### src/rtl/logic_unit_pkg.sv
// Shared types and constants for the registered bitwise logic unit.
// LOGIC_UNIT_PIPE_COUNT_EN sizes its optional beat counter from LU_COUNT_W.
package logic_unit_pkg;

  typedef enum logic [2:0] {
    LU_NAND   = 3'd0,
    LU_AND    = 3'd1,
    LU_OR     = 3'd2,
    LU_NOR    = 3'd3,
    LU_XOR    = 3'd4,
    LU_XNOR   = 3'd5,
    LU_NOT_A  = 3'd6,
    LU_PASS_A = 3'd7
  } lu_op_t;

  localparam int unsigned LU_COUNT_W = 16;

endpackage

### src/rtl/logic_unit_comb.sv
// Purely combinational bitwise function f(A, B, op) of parametrised width.
module logic_unit_comb
  import logic_unit_pkg::*;
#(
  parameter int unsigned WIDTH = 8
) (
  input  logic [WIDTH-1:0] a_i,
  input  logic [WIDTH-1:0] b_i,
  input  lu_op_t           op_i,
  output logic [WIDTH-1:0] y_o
);

  always_comb begin
    y_o = '0;
    unique case (op_i)
      LU_NAND:   y_o = ~(a_i & b_i);
      LU_AND:    y_o = a_i & b_i;
      LU_OR:     y_o = a_i | b_i;
      LU_NOR:    y_o = ~(a_i | b_i);
      LU_XOR:    y_o = a_i ^ b_i;
      LU_XNOR:   y_o = ~(a_i ^ b_i);
      LU_NOT_A:  y_o = ~a_i;
      LU_PASS_A: y_o = a_i;
      default:   y_o = '0;
    endcase
  end

endmodule

### src/rtl/logic_unit_pipe.sv
// Registered bitwise logic unit with accumulator operand and valid/ready on both sides.
// Defining LOGIC_UNIT_PIPE_COUNT_EN adds a saturating beat_count output.
module logic_unit_pipe
  import logic_unit_pkg::*;
#(
  parameter int unsigned WIDTH = 8
) (
  input  logic                  clk,
  input  logic                  rst,
  input  logic                  in_valid,
  output logic                  in_ready,
  input  logic [WIDTH-1:0]      inA,
  input  logic [WIDTH-1:0]      inB,
  input  logic [2:0]            op,
  input  logic                  acc_sel,
  input  logic                  acc_clr,
  output logic                  out_valid,
  input  logic                  out_ready,
  output logic [WIDTH-1:0]      outY,
  output logic                  zero,
  output logic                  ones
`ifdef LOGIC_UNIT_PIPE_COUNT_EN
  ,
  output logic [LU_COUNT_W-1:0] beat_count
`endif
);

  logic [WIDTH-1:0] acc_q, acc_d;
  logic [WIDTH-1:0] y_q, y_d;
  logic             valid_q, valid_d;
  logic             zero_q, zero_d;
  logic             ones_q, ones_d;
  logic [WIDTH-1:0] a_eff;
  logic [WIDTH-1:0] res;
  logic             in_fire;
  logic             out_fire;

  assign in_ready = !valid_q | out_ready;
  assign in_fire  = in_valid & in_ready;
  assign out_fire = valid_q & out_ready;

  // The accumulator updates at accept time, so chained beats see it before downstream consumes.
  always_comb begin
    a_eff = inA;
    if (acc_clr) begin
      a_eff = '0;
    end else if (acc_sel) begin
      a_eff = acc_q;
    end
  end

  logic_unit_comb #(
    .WIDTH(WIDTH)
  ) u_comb (
    .a_i (a_eff),
    .b_i (inB),
    .op_i(lu_op_t'(op)),
    .y_o (res)
  );

  always_comb begin
    acc_d   = acc_q;
    y_d     = y_q;
    valid_d = valid_q;
    zero_d  = zero_q;
    ones_d  = ones_q;
    if (in_fire) begin
      acc_d   = res;
      y_d     = res;
      valid_d = 1'b1;
      zero_d  = (res == '0);
      ones_d  = (res == '1);
    end else if (out_fire) begin
      valid_d = 1'b0;
    end
  end

  always_ff @(posedge clk or posedge rst) begin
    if (rst) begin
      acc_q   <= '0;
      y_q     <= '0;
      valid_q <= 1'b0;
      zero_q  <= 1'b1;
      ones_q  <= 1'b0;
    end else begin
      acc_q   <= acc_d;
      y_q     <= y_d;
      valid_q <= valid_d;
      zero_q  <= zero_d;
      ones_q  <= ones_d;
    end
  end

  assign out_valid = valid_q;
  assign outY      = y_q;
  assign zero      = zero_q;
  assign ones      = ones_q;

`ifdef LOGIC_UNIT_PIPE_COUNT_EN
  logic [LU_COUNT_W-1:0] cnt_q, cnt_d;

  // Clear beats take priority over a coincident out_fire increment.
  always_comb begin
    cnt_d = cnt_q;
    if (in_fire && acc_clr) begin
      cnt_d = '0;
    end else if (out_fire && (cnt_q != '1)) begin
      cnt_d = cnt_q + 1'b1;
    end
  end

  always_ff @(posedge clk or posedge rst) begin
    if (rst) begin
      cnt_q <= '0;
    end else begin
      cnt_q <= cnt_d;
    end
  end

  assign beat_count = cnt_q;
`endif

endmodule

### config.mk
export PLATFORM = ihp-sg13g2
export DESIGN_NAME = logic_unit_pipe
export DESIGN_NICKNAME = d
export VERILOG_FILES = /design/src/rtl/logic_unit_pkg.sv /design/src/rtl/logic_unit_comb.sv /design/src/rtl/logic_unit_pipe.sv
export SDC_FILE = /design/constraint.sdc
export NUM_CORES = 1
export LEC_CHECK = 0
export BUFFER_PORTS_ARGS = -buffer_cell sg13g2_buf_2
export CORE_MARGIN = 24
export CORE_UTILIZATION = 28
export CTS_CLUSTER_DIAMETER = 120
export DETAILED_ROUTE_END_ITERATION = 12
export RECOVER_POWER = 50
export SYNTH_ARGS = -nofsm -noshare
export SYNTH_HDL_FRONTEND = slang
export SYNTH_SLANG_ARGS = --single-unit
### constraint.sdc
create_clock -name clk -period 1.4 [get_ports clk]
set_clock_uncertainty 0.05 [all_clocks]
set_input_delay 0.07 -clock clk [delete_from_list [all_inputs] [get_ports clk]]
set_output_delay 0.07 -clock clk [all_outputs]
set_load 0.005 [all_outputs]
==> results of run 1 <==
[registers in the layout, summed over array words and instances (netlist names)]
name and count:
zero 1, out_valid 1, outY 8, ones 1
[where the power goes]
part           internal [mW]  switching (mW)
clock network         0.0809          0.0672
logic                  0.118           0.104
registers              0.474          0.0198
total                  0.673           0.191
[metal layers]
metal	vias to the layer above	track usage (%)	wire [um]	part of all wire, %
Metal5	-	0	0	0
Metal4	0	0	18	0.44
Metal3	6	6.235	1948	47
Metal1	504	-	-	-
Metal2	407	8.664	2168	52
[stage by stage]
step                      setup WS [ns]  hold WS [ns]
after global placement           0.1001        0.1894
final                            0.1843      0.008143
after global routing            0.03096      0.007051
after detailed placement        0.07795        0.1894
after floorplan                  0.2832        0.1168
after CTS                        0.1763      0.004985
[cell usage in the layout, fill, tap and decap left out, drive strengths merged]
| master | instances |
|---|---|
| buf | 49 |
| mux2 | 16 |
| a21o | 8 |
| dfrbpq | 11 |
| a221oi | 8 |
| inv | 4 |
| and3 | 8 |
| nor4 | 1 |
| or3 | 8 |
| a21oi | 8 |
| nand2 | 3 |
| o21ai | 10 |
| a22oi | 4 |
| nand2b | 4 |
| nand4 | 5 |
[final timing paths]
path / cells past startpoint / from / to
setup / recovery: 6 / outY[7]$_DFFE_PP0P_ / zero$_DFFE_PP1P_
hold / removal: 2 / in_valid / out_valid$_DFFE_PP0P_
setup reg to reg: 6 / outY[7]$_DFFE_PP0P_ / zero$_DFFE_PP1P_
hold reg to reg: 2 / ones$_DFFE_PP0P_ / ones$_DFFE_PP0P_
max in group asynchronous: 3 / rst / outY[5]$_DFFE_PP0P_
min in group asynchronous: 2 / rst / outY[4]$_DFFE_PP0P_
[cell type report]
type | instances | share of cell area, %
multi-input combinational | 83 | 51.76
inverter | 3 | 0.8787
clock inverter | 1 | 0.2636
sequential | 11 | 26.10
timing repair buffer | 46 | 18.89
clock buffer | 3 | 2.109
[critical path: cells and delay by family (launching register included)]
| kind | cells | cell delay, ns |
|---|---|---|
| muxes | 1 | 0.14 |
| DFF | 1 | 0.20 |
| AOI/OAI and AO/OA | 2 | 0.25 |
| and+or+nand+nor | 3 | 0.46 |
[cells by family after synthesis]
logic type | count (synthesis) | synth area share (%)
simple gates | 29 | 19.15
flops | 11 | 29.94
mux | 16 | 16.63
buf+inv | 10 | 10.69
compound gates | 38 | 23.58
==> impl_metrics.csv, run 1 <==
group,metric,value,unit
clock_tree,cts_root_buffer,"buf_4",
timing,rsz0062_at_grt,"false",
synthesis,yosys_most_used_dff,"dfrbpq_1",
clock_tree,cts_tree,"built",
cells_and_area,final_nets,173,
setup_path,cp.arrival,1.22,ns
timing,slew_viol_final,0,
cells_and_area,multi_input_area,0.001069,mm2
global_routing,grt.overflow.total,0,
setup_path,r2r_slack,0.18,ns
placement,placedInstanceArea,0.002025,mm2
power,fin_total_pwr,0.8644,mW
clock_tree,cts_buffers,3,
clock_tree,clk_path_buf_depth,2,
outcome,outcome,"completed",
clock_tree,htreeDepth,1,
floorplan,die_x,128.2,um
synthesis,yosys_register_bits,11,
setup_path,required,1.40,ns
placement,io_buffer_count,36,
drt,via_per_inst,6.238,
setup_path,crit_type,"reg2reg",
drt,initialDrtViolationCount,34,
synthesis,netlist_area,0.001800,mm2
synthesis,seq_area_frac_synth,29.94,%
global_routing,grt_pass1_wl,6710,um
power,peakVddDrop,2070,uV
power,power_leakage,257.1,nW
placement,gp_congestion,0.5218,
floorplan,design.core.area,0.006060,mm2
timing,max_freq,822.6,MHz
clock_tree,postCtsSetupBuffers,0,
clock_tree,clkTransAtPathRegs,0.04,ns
drt,drc,0,
timing,fin_setup_tns,0,ns
setup_path,crit_path_start_kind,"flip-flop",
placement,hpwl,3644,um
timing,finalCriticalPeriod,1.216,ns
floorplan,std_cell_rows,20,
clock_tree,cts.sinks,11,
cells_and_area,drive_above_1_share,31.29,%
synthesis,synthCells,104,
drt,vias,917,
floorplan,taps,0,
floorplan,start_util,29.70,%
clock_tree,postCtsHoldBufs,0,
clock_tree,cts_resized,0,
timing,setup_violations,0,
synthesis,yosysTopAreaCell,"dfrbpq_1",
timing,slew-limit-headroom,91.32,%
drt,avgRoutedWirePerCell,28.13,um
clock_tree,insertion_delay,0.17,ns
synthesis,synth_cell_types,22,
placement,dp_cells,143,
cells_and_area,finalNonFillerCells,147,
hold_path,min_path_type,"in2reg",
drt,routed_wirelength,4135,um
synthesis,synthTopCellsByArea,"dfrbpq_1 (30%), mux2_1 (11%), buf_16 (7.6%)",
setup_path,cpPeakStageDelay,0.20,ns
cells_and_area,syn_to_final_growth,14.72,%
synthesis,syn-num-nets,129,
drt,dr.pass1.iters,4,
flow_run,drv_cap,0,
drt,ant_nets,0,
setup_path,end_kind,"flip-flop",
timing,finalCritPeriodShare,86.83,%
power,p_per_area,418.6,mW/mm2
global_routing,grt_pass1_vias,1002,
global_routing,antenna_found_initial,0,
cells_and_area,post-route-util,34.07,%
floorplan,ioPinCount,37,
cells_and_area,nFillCells,413,
global_routing,grt.total_usage,3.658,%
floorplan,die_h,128.2,um
setup_path,crit_chain,"mux2_1, a221oi_1, or3_2, nand4_1, nor4_1, o21ai_1",
setup_path,worstPathMaxFanout,3,
timing,tightestPinTransition,0.2177,ns
timing,drv_fanout,0,
synthesis,yosysWarnings,1,
timing,hold_violations,0,
floorplan,dieArea,0.01643,mm2
synthesis,synth_common_cells,"dfrbpq_1 (11), mux2_1 (11), o21ai_1 (10)",
global_routing,grt_max_degree,9,
cells_and_area,num_antenna_cells,0,
synthesis,syn_avg_cell_area,17.31,um2
cells_and_area,final_area,0.002065,mm2
setup_path,crit_slowest_cell,"dfrbpq_1",
synthesis,synth_top_area_share,29.94,%
cells_and_area,ff_latch_area,538.9,um2
Power figures use the tool's default switching activity.
==> inputs of run 2 (changes only) <==
--- a/config.mk
+++ b/config.mk
@@ -10,6 +10,8 @@
 export CORE_UTILIZATION = 28
 export CTS_CLUSTER_DIAMETER = 120
 export DETAILED_ROUTE_END_ITERATION = 12
+export GPL_ROUTABILITY_DRIVEN = 0
+export PLACE_DENSITY_LB_ADDON = 0.2
 export RECOVER_POWER = 50
 export SYNTH_ARGS = -nofsm -noshare
 export SYNTH_HDL_FRONTEND = slang
==> run 2 against run 1 <==
  * Routed wire length rose by 0.85%
  * Combinational power barely moved
  * Via count fell by 1.2%
  * Final cell count fell by 0.68%
  * Clock power barely moved
  * Die area did not move
  * Flip-flop and latch count did not move
  * Critical path depth did not move
  * Non-clock buffer count fell by 1
  * Worst hold slack improved by 0.0083 ns
  * Critical endpoint unchanged
  * Largest cell class unchanged
  * Highest routed layer unchanged
==> impl_metrics.csv, run 2 (synthesis results as in run 1) <==
group,metric,value,unit
timing,slew_viol_final,0,
global_routing,metal3_usage,5.549,%
placement,io_buffer_count,36,
placement,placedInstanceArea,0.002034,mm2
drt,vias,906,
floorplan,std_cell_rows,20,
hold_path,min_path_type,"in2reg",
drt,routed_wirelength,4170,um
floorplan,taps,0,
power,p_switching,0.1905,mW
global_routing,grt.total_usage,3.507,%
floorplan,die_h,128.2,um
timing,slew-limit-headroom,91.06,%
clock_tree,clk_path_buf_depth,2,
timing,tightestPinTransition,0.2242,ns
power,peakVddDrop,2069,uV
power,power_leakage,254.8,nW
cells_and_area,drive_above_1_share,32.19,%
cells_and_area,final_nets,172,
cells_and_area,post-route-util,34.22,%
cells_and_area,final_common_cell,"buf_2",
power,pwr-share-clk,17.2,%
drt,drc,0,
drt,dr.pass1.iters,4,
clock_tree,postCtsHoldBufs,0,
cells_and_area,syn_to_final_growth,15.22,%
floorplan,start_util,29.70,%
placement,hpwl,3651,um
setup_path,crit_type,"reg2reg",
power,combPwrFrac,25.8,%
setup_path,end_kind,"flip-flop",
clock_tree,insertion_delay,0.17,ns
timing,rsz0062_at_grt,"false",
outcome,outcome,"completed",
global_routing,grt_busiest_layer,"Metal2",
clock_tree,cts.sinks,11,
cells_and_area,final_area,0.002074,mm2
setup_path,crit_path_start_kind,"flip-flop",
timing,finalCritPeriodShare,94.59,%
clock_tree,cts_resized,0,
global_routing,use_metal4,0,%
floorplan,ioPinCount,37,
drt,dr_wl_metal3,1787,um
power,share_seq_of_total_power,57.0,%
power,swShare,22.02,%
cells_and_area,largest_register_ffs,8,
global_routing,grt_pass1_wl,6494,um
timing,finalCriticalPeriod,1.324,ns
power,intPower,0.6745,mW
clock_tree,htreeDepth,1,
clock_tree,cts_root_buffer,"buf_4",
floorplan,dieArea,0.01643,mm2
global_routing,grt_pass1_vias,1013,
global_routing,grt.overflow.total,0,
clock_tree,postCtsSetupBuffers,0,
clock_tree,clkTransAtPathRegs,0.04,ns
drt,avgRoutedWirePerCell,28.56,um
global_routing,grt_util_metal2,8.866,%
cells_and_area,layout_common_cells,"buf_2 (31), buf_1 (13), mux2_1 (11), dfrbpq_1 (11), o21ai_1 (10)",
clock_tree,cts_tree,"built",
timing,setup_violations,0,
timing,drv_fanout,0,
setup_path,worstPathMaxFanout,3,
global_routing,antenna_found_initial,0,
global_routing,grt_max_degree,9,
drt,via_per_inst,6.205,
timing,max_freq,755.1,MHz
cells_and_area,num_antenna_cells,0,
flow_run,drv_cap,0,
drt,ant_nets,0,
clock_tree,cts_buffers,3,
drt,dr_wl_metal4,19,um
setup_path,r2r_slack,0.08,ns
floorplan,die_x,128.2,um
drt,drt-metal2-wl,2363,um
setup_path,required,1.40,ns
timing,hold_violations,0,
floorplan,design.core.area,0.006060,mm2
setup_path,cp.arrival,1.32,ns
power,p_per_area,417.2,mW/mm2
drt,initialDrtViolationCount,61,
-- run 2: worst paths after layout --
kind                                startpoint                    end  cells after the start
min reg2reg                   zero$_DFFE_PP1P_       zero$_DFFE_PP1P_                      2
max                        outY[7]$_DFFE_PP0P_       zero$_DFFE_PP1P_                      6
max reg2reg                outY[7]$_DFFE_PP0P_       zero$_DFFE_PP1P_                      6
min in group asynchronous                  rst    outY[4]$_DFFE_PP0P_                      2
min                                   in_valid  out_valid$_DFFE_PP0P_                      2
max in group asynchronous                  rst    outY[5]$_DFFE_PP0P_                      3
-- run 2: layout make-up --
type,instances,area [um2]
clock buffer,3,43.55
clock inverter,1,5.443
fill,426,3986
inverter,3,18.14
multi-input combinational,83,1069
sequential,11,538.9
timing repair buffer,45,399.2
-- run 2: through the flow --
step / std cells / setup slack, ns / hold WS, ns / TNS, ns / power, mW
finish: 146 / 0.07572 / 0.01642 / 0 / 0.8653
global route: 146 / 0.01131 / 0.02105 / 0 / 0.9104
CTS: 146 / 0.09752 / 0.01488 / 0 / 0.8765
detailed placement: 142 / -0.004763 / 0.1937 / -0.004763 / 0.7276
global placement: 142 / 0.04804 / 0.1895 / 0 / 0.7244
floorplan: 104 / 0.2832 / 0.1168 / 0 / 0.6463
-- run 2: layer usage --
| layer | vias up | share of wire, % |
|---|---|---|
| Metal1 | 503 | - |
| Metal2 | 394 | 57 |
| Metal3 | 9 | 43 |
| Metal4 | 0 | 0.46 |
| Metal5 | - | 0 |
-- run 2: worst max-delay path, stage by stage (launching register included) --
cell and delay [ns]:
dfrbpq_1 0.20, mux2_1 0.14, a221oi_1 0.20, or3_2 0.16
nand4_1 0.14, nor4_1 0.22, o21ai_1 0.09
-- run 2: power groups by stage --
stage / combinational (mW) / clock (mW) / sequential [mW]
floorplan: 0.152 / 0 / 0.494
global placement: 0.225 / 0 / 0.499
detailed placement: 0.229 / 0 / 0.499
CTS: 0.230 / 0.152 / 0.495
global route: 0.250 / 0.163 / 0.498
finish: 0.223 / 0.149 / 0.493
==> inputs of run 3 (changes only) <==
--- a/config.mk
+++ b/config.mk
@@ -11,7 +11,7 @@
 export CTS_CLUSTER_DIAMETER = 120
 export DETAILED_ROUTE_END_ITERATION = 12
 export GPL_ROUTABILITY_DRIVEN = 0
-export PLACE_DENSITY_LB_ADDON = 0.2
+export PLACE_DENSITY = 0.51
 export RECOVER_POWER = 50
 export SYNTH_ARGS = -nofsm -noshare
 export SYNTH_HDL_FRONTEND = slang
==> constraint.sdc (replaced) <==
create_clock -name clk -period 1.35 [get_ports clk]
set_clock_uncertainty 0.05 [all_clocks]
set_input_delay 0.0675 -clock clk [delete_from_list [all_inputs] [get_ports clk]]
set_output_delay 0.0675 -clock clk [all_outputs]
set_load 0.005 [all_outputs]
==> run 3 against run 2 <==
  * Clock-buffer cell count is the same
  * Core utilization grew 0.48 points
  * Combinational power grew 5%
  * Via count grew 2.6%
==> impl_metrics.csv, run 3 (synthesis results as in run 1) <==
group,metric,value,unit
drt,vias,930,
timing,fin_setup_tns,0,ns
clock_tree,htreeDepth,1,
setup_path,crit_family,"simple AND/OR/NAND/NOR gates",
global_routing,grt_max_degree,9,
global_routing,antenna_found_initial,0,
global_routing,grt_pass1_vias,1052,
floorplan,die_x,128.2,um
cells_and_area,final_nets,175,
power,combPwrFrac,26.2,%
floorplan,start_util,29.70,%
setup_path,crit_slowest_cell,"dfrbpq_1",
clock_tree,insertion_delay,0.17,ns
hold_path,min_path_type,"in2reg",
placement,hpwl,3787,um
flow_run,drv_cap,0,
clock_tree,cts_buffers,3,
power,p_switching,0.1963,mW
clock_tree,cts_root_buffer,"buf_4",
power,p_per_area,426.9,mW/mm2
floorplan,die_h,128.2,um
power,share_seq_of_total_power,57.0,%
timing,drv_fanout,0,
global_routing,grt.total_usage,3.576,%
floorplan,design.core.area,0.006060,mm2
cells_and_area,syn_to_final_growth,16.83,%
timing,setup_violations,0,
drt,initialDrtViolationCount,44,
timing,tightestPinTransition,0.2184,ns
floorplan,ioPinCount,37,
timing,rsz0062_at_grt,"false",
drt,via_per_inst,6.242,
setup_path,crit_chain,"mux2_1, a221oi_1, or3_2, nand4_1, nor4_2, o21ai_1",
clock_tree,cts_tree,"built",
drt,routed_wirelength,4303,um
floorplan,taps,0,
cells_and_area,nFillCells,414,
timing,finalCriticalPeriod,1.232,ns
timing,hold_violations,0,
power,intPower,0.7011,mW
global_routing,grt.overflow.total,0,
floorplan,dieArea,0.01643,mm2
cells_and_area,num_antenna_cells,0,
drt,avgRoutedWirePerCell,28.88,um
cells_and_area,largest_register_ffs,8,
global_routing,grt_pass1_wl,6616,um
timing,max_freq,811.4,MHz
floorplan,std_cell_rows,20,
drt,ant_nets,0,
setup_path,cp.buffers_inverters,0,
setup_path,cp.arrival,1.23,ns
cells_and_area,layout_common_cells,"buf_2 (33), buf_1 (14), mux2_1 (11), dfrbpq_1 (11), o21ai_1 (10)",
power,power_leakage,254.3,nW
clock_tree,clk_path_buf_depth,2,
setup_path,required,1.35,ns
cells_and_area,drive_above_1_share,32.89,%
clock_tree,cts.sinks,11,
setup_path,crit_path_start_kind,"flip-flop",
setup_path,end_kind,"flip-flop",
timing,finalCritPeriodShare,91.29,%
timing,slew-limit-headroom,91.29,%
outcome,outcome,"completed",
cells_and_area,final_common_cell,"buf_2",
placement,io_buffer_count,36,
timing,slew_viol_final,0,
drt,dr.pass1.iters,4,
power,pwr-share-clk,16.8,%
clock_tree,clkTransAtPathRegs,0.04,ns
setup_path,cpPeakStageDelay,0.19,ns
drt,drc,0,
setup_path,worstPathMaxFanout,3,
setup_path,crit_type,"reg2reg",
power,swShare,21.87,%
clock_tree,postCtsSetupBuffers,0,
power,fin_total_pwr,0.8977,mW
power,peakVddDrop,6967,uV
-- run 3: changes by cell type in the layout (fill, tap and decap cells not counted) --
cell,before,now
buf_2,31,33
buf_1,13,14
buf_8,1,0
dlygate4sd3_1,0,1
nor4_1,1,0
nor4_2,0,1
-- run 3: area by class of cell --
cell class	instances	area [um2]	share of cell area [%]
Timing Repair Buffer	48	417.3	19.84
Clock buffer	3	43.55	2.071
Sequential cell	11	538.9	25.63
Multi-Input combinational cell	83	1080	51.34
Clock inverter	1	5.443	0.2588
Inverter	3	18.14	0.8628
-- run 3: per-stage QoR --
step | hold slack (ns) | utilization [%] | std cells | cell area (um2) | worst slack [ns]
after global routing | 0.06813 | 34.70 | 149 | 2103 | 0.009384
after detailed placement | 0.1904 | 33.56 | 144 | 2034 | 0.003551
after CTS | 0.009348 | 34.37 | 148 | 2083 | 0.1071
after floorplan | 0.1143 | - | 104 | 1800 | 0.2357
final | 0.07009 | 34.70 | 149 | 2103 | 0.1176
after global placement | 0.1883 | 33.56 | 144 | 2034 | 0.01823
-- run 3: power groups by stage --
stage | clock (mW) | combinational (mW) | sequential [mW]
2_1_floorplan | 0 | 0.158 | 0.513
3_3_place_gp | 0 | 0.235 | 0.516
3_5_place_dp | 0 | 0.238 | 0.517
4_1_cts | 0.155 | 0.238 | 0.513
5_1_grt | 0.170 | 0.263 | 0.516
6_report | 0.151 | 0.235 | 0.512
-- run 3: timing repair --
action                                  4_1_cts  5_1_grt
hold buffers                                  0        1
resized for setup                             0        1
endpoints found under the setup margin        0        1
hold endpoints to repair                      0        1
-- run 3: path summary, 6_finish.rpt --
check                                   endpoint  depth (start not counted)                start  slack, ns
max reg2reg                     zero$_DFFE_PP1P_                          6  outY[7]$_DFFE_PP0P_       0.12
max in group asynchronous    outY[5]$_DFFE_PP0P_                          3                  rst       0.85
min                        out_valid$_DFFE_PP0P_                          3            out_ready       0.07
min in group asynchronous    outY[7]$_DFFE_PP0P_                          2                  rst       0.11
min reg2reg                     zero$_DFFE_PP1P_                          2     zero$_DFFE_PP1P_       0.25
max                             zero$_DFFE_PP1P_                          6  outY[7]$_DFFE_PP0P_       0.12
-- run 3: metal layers --
| layer | routed length [um] | track usage, % |
|---|---|---|
| Metal4 | 18 | 0 |
| Metal5 | 0 | 0 |
| Metal2 | 2391 | 8.895 |
| Metal3 | 1894 | 5.771 |
-- run 3: worst min-delay path: stages --
cell and delay, ns:
buf_2 0.05, nand2b_1 0.08, nand2b_1 0.06
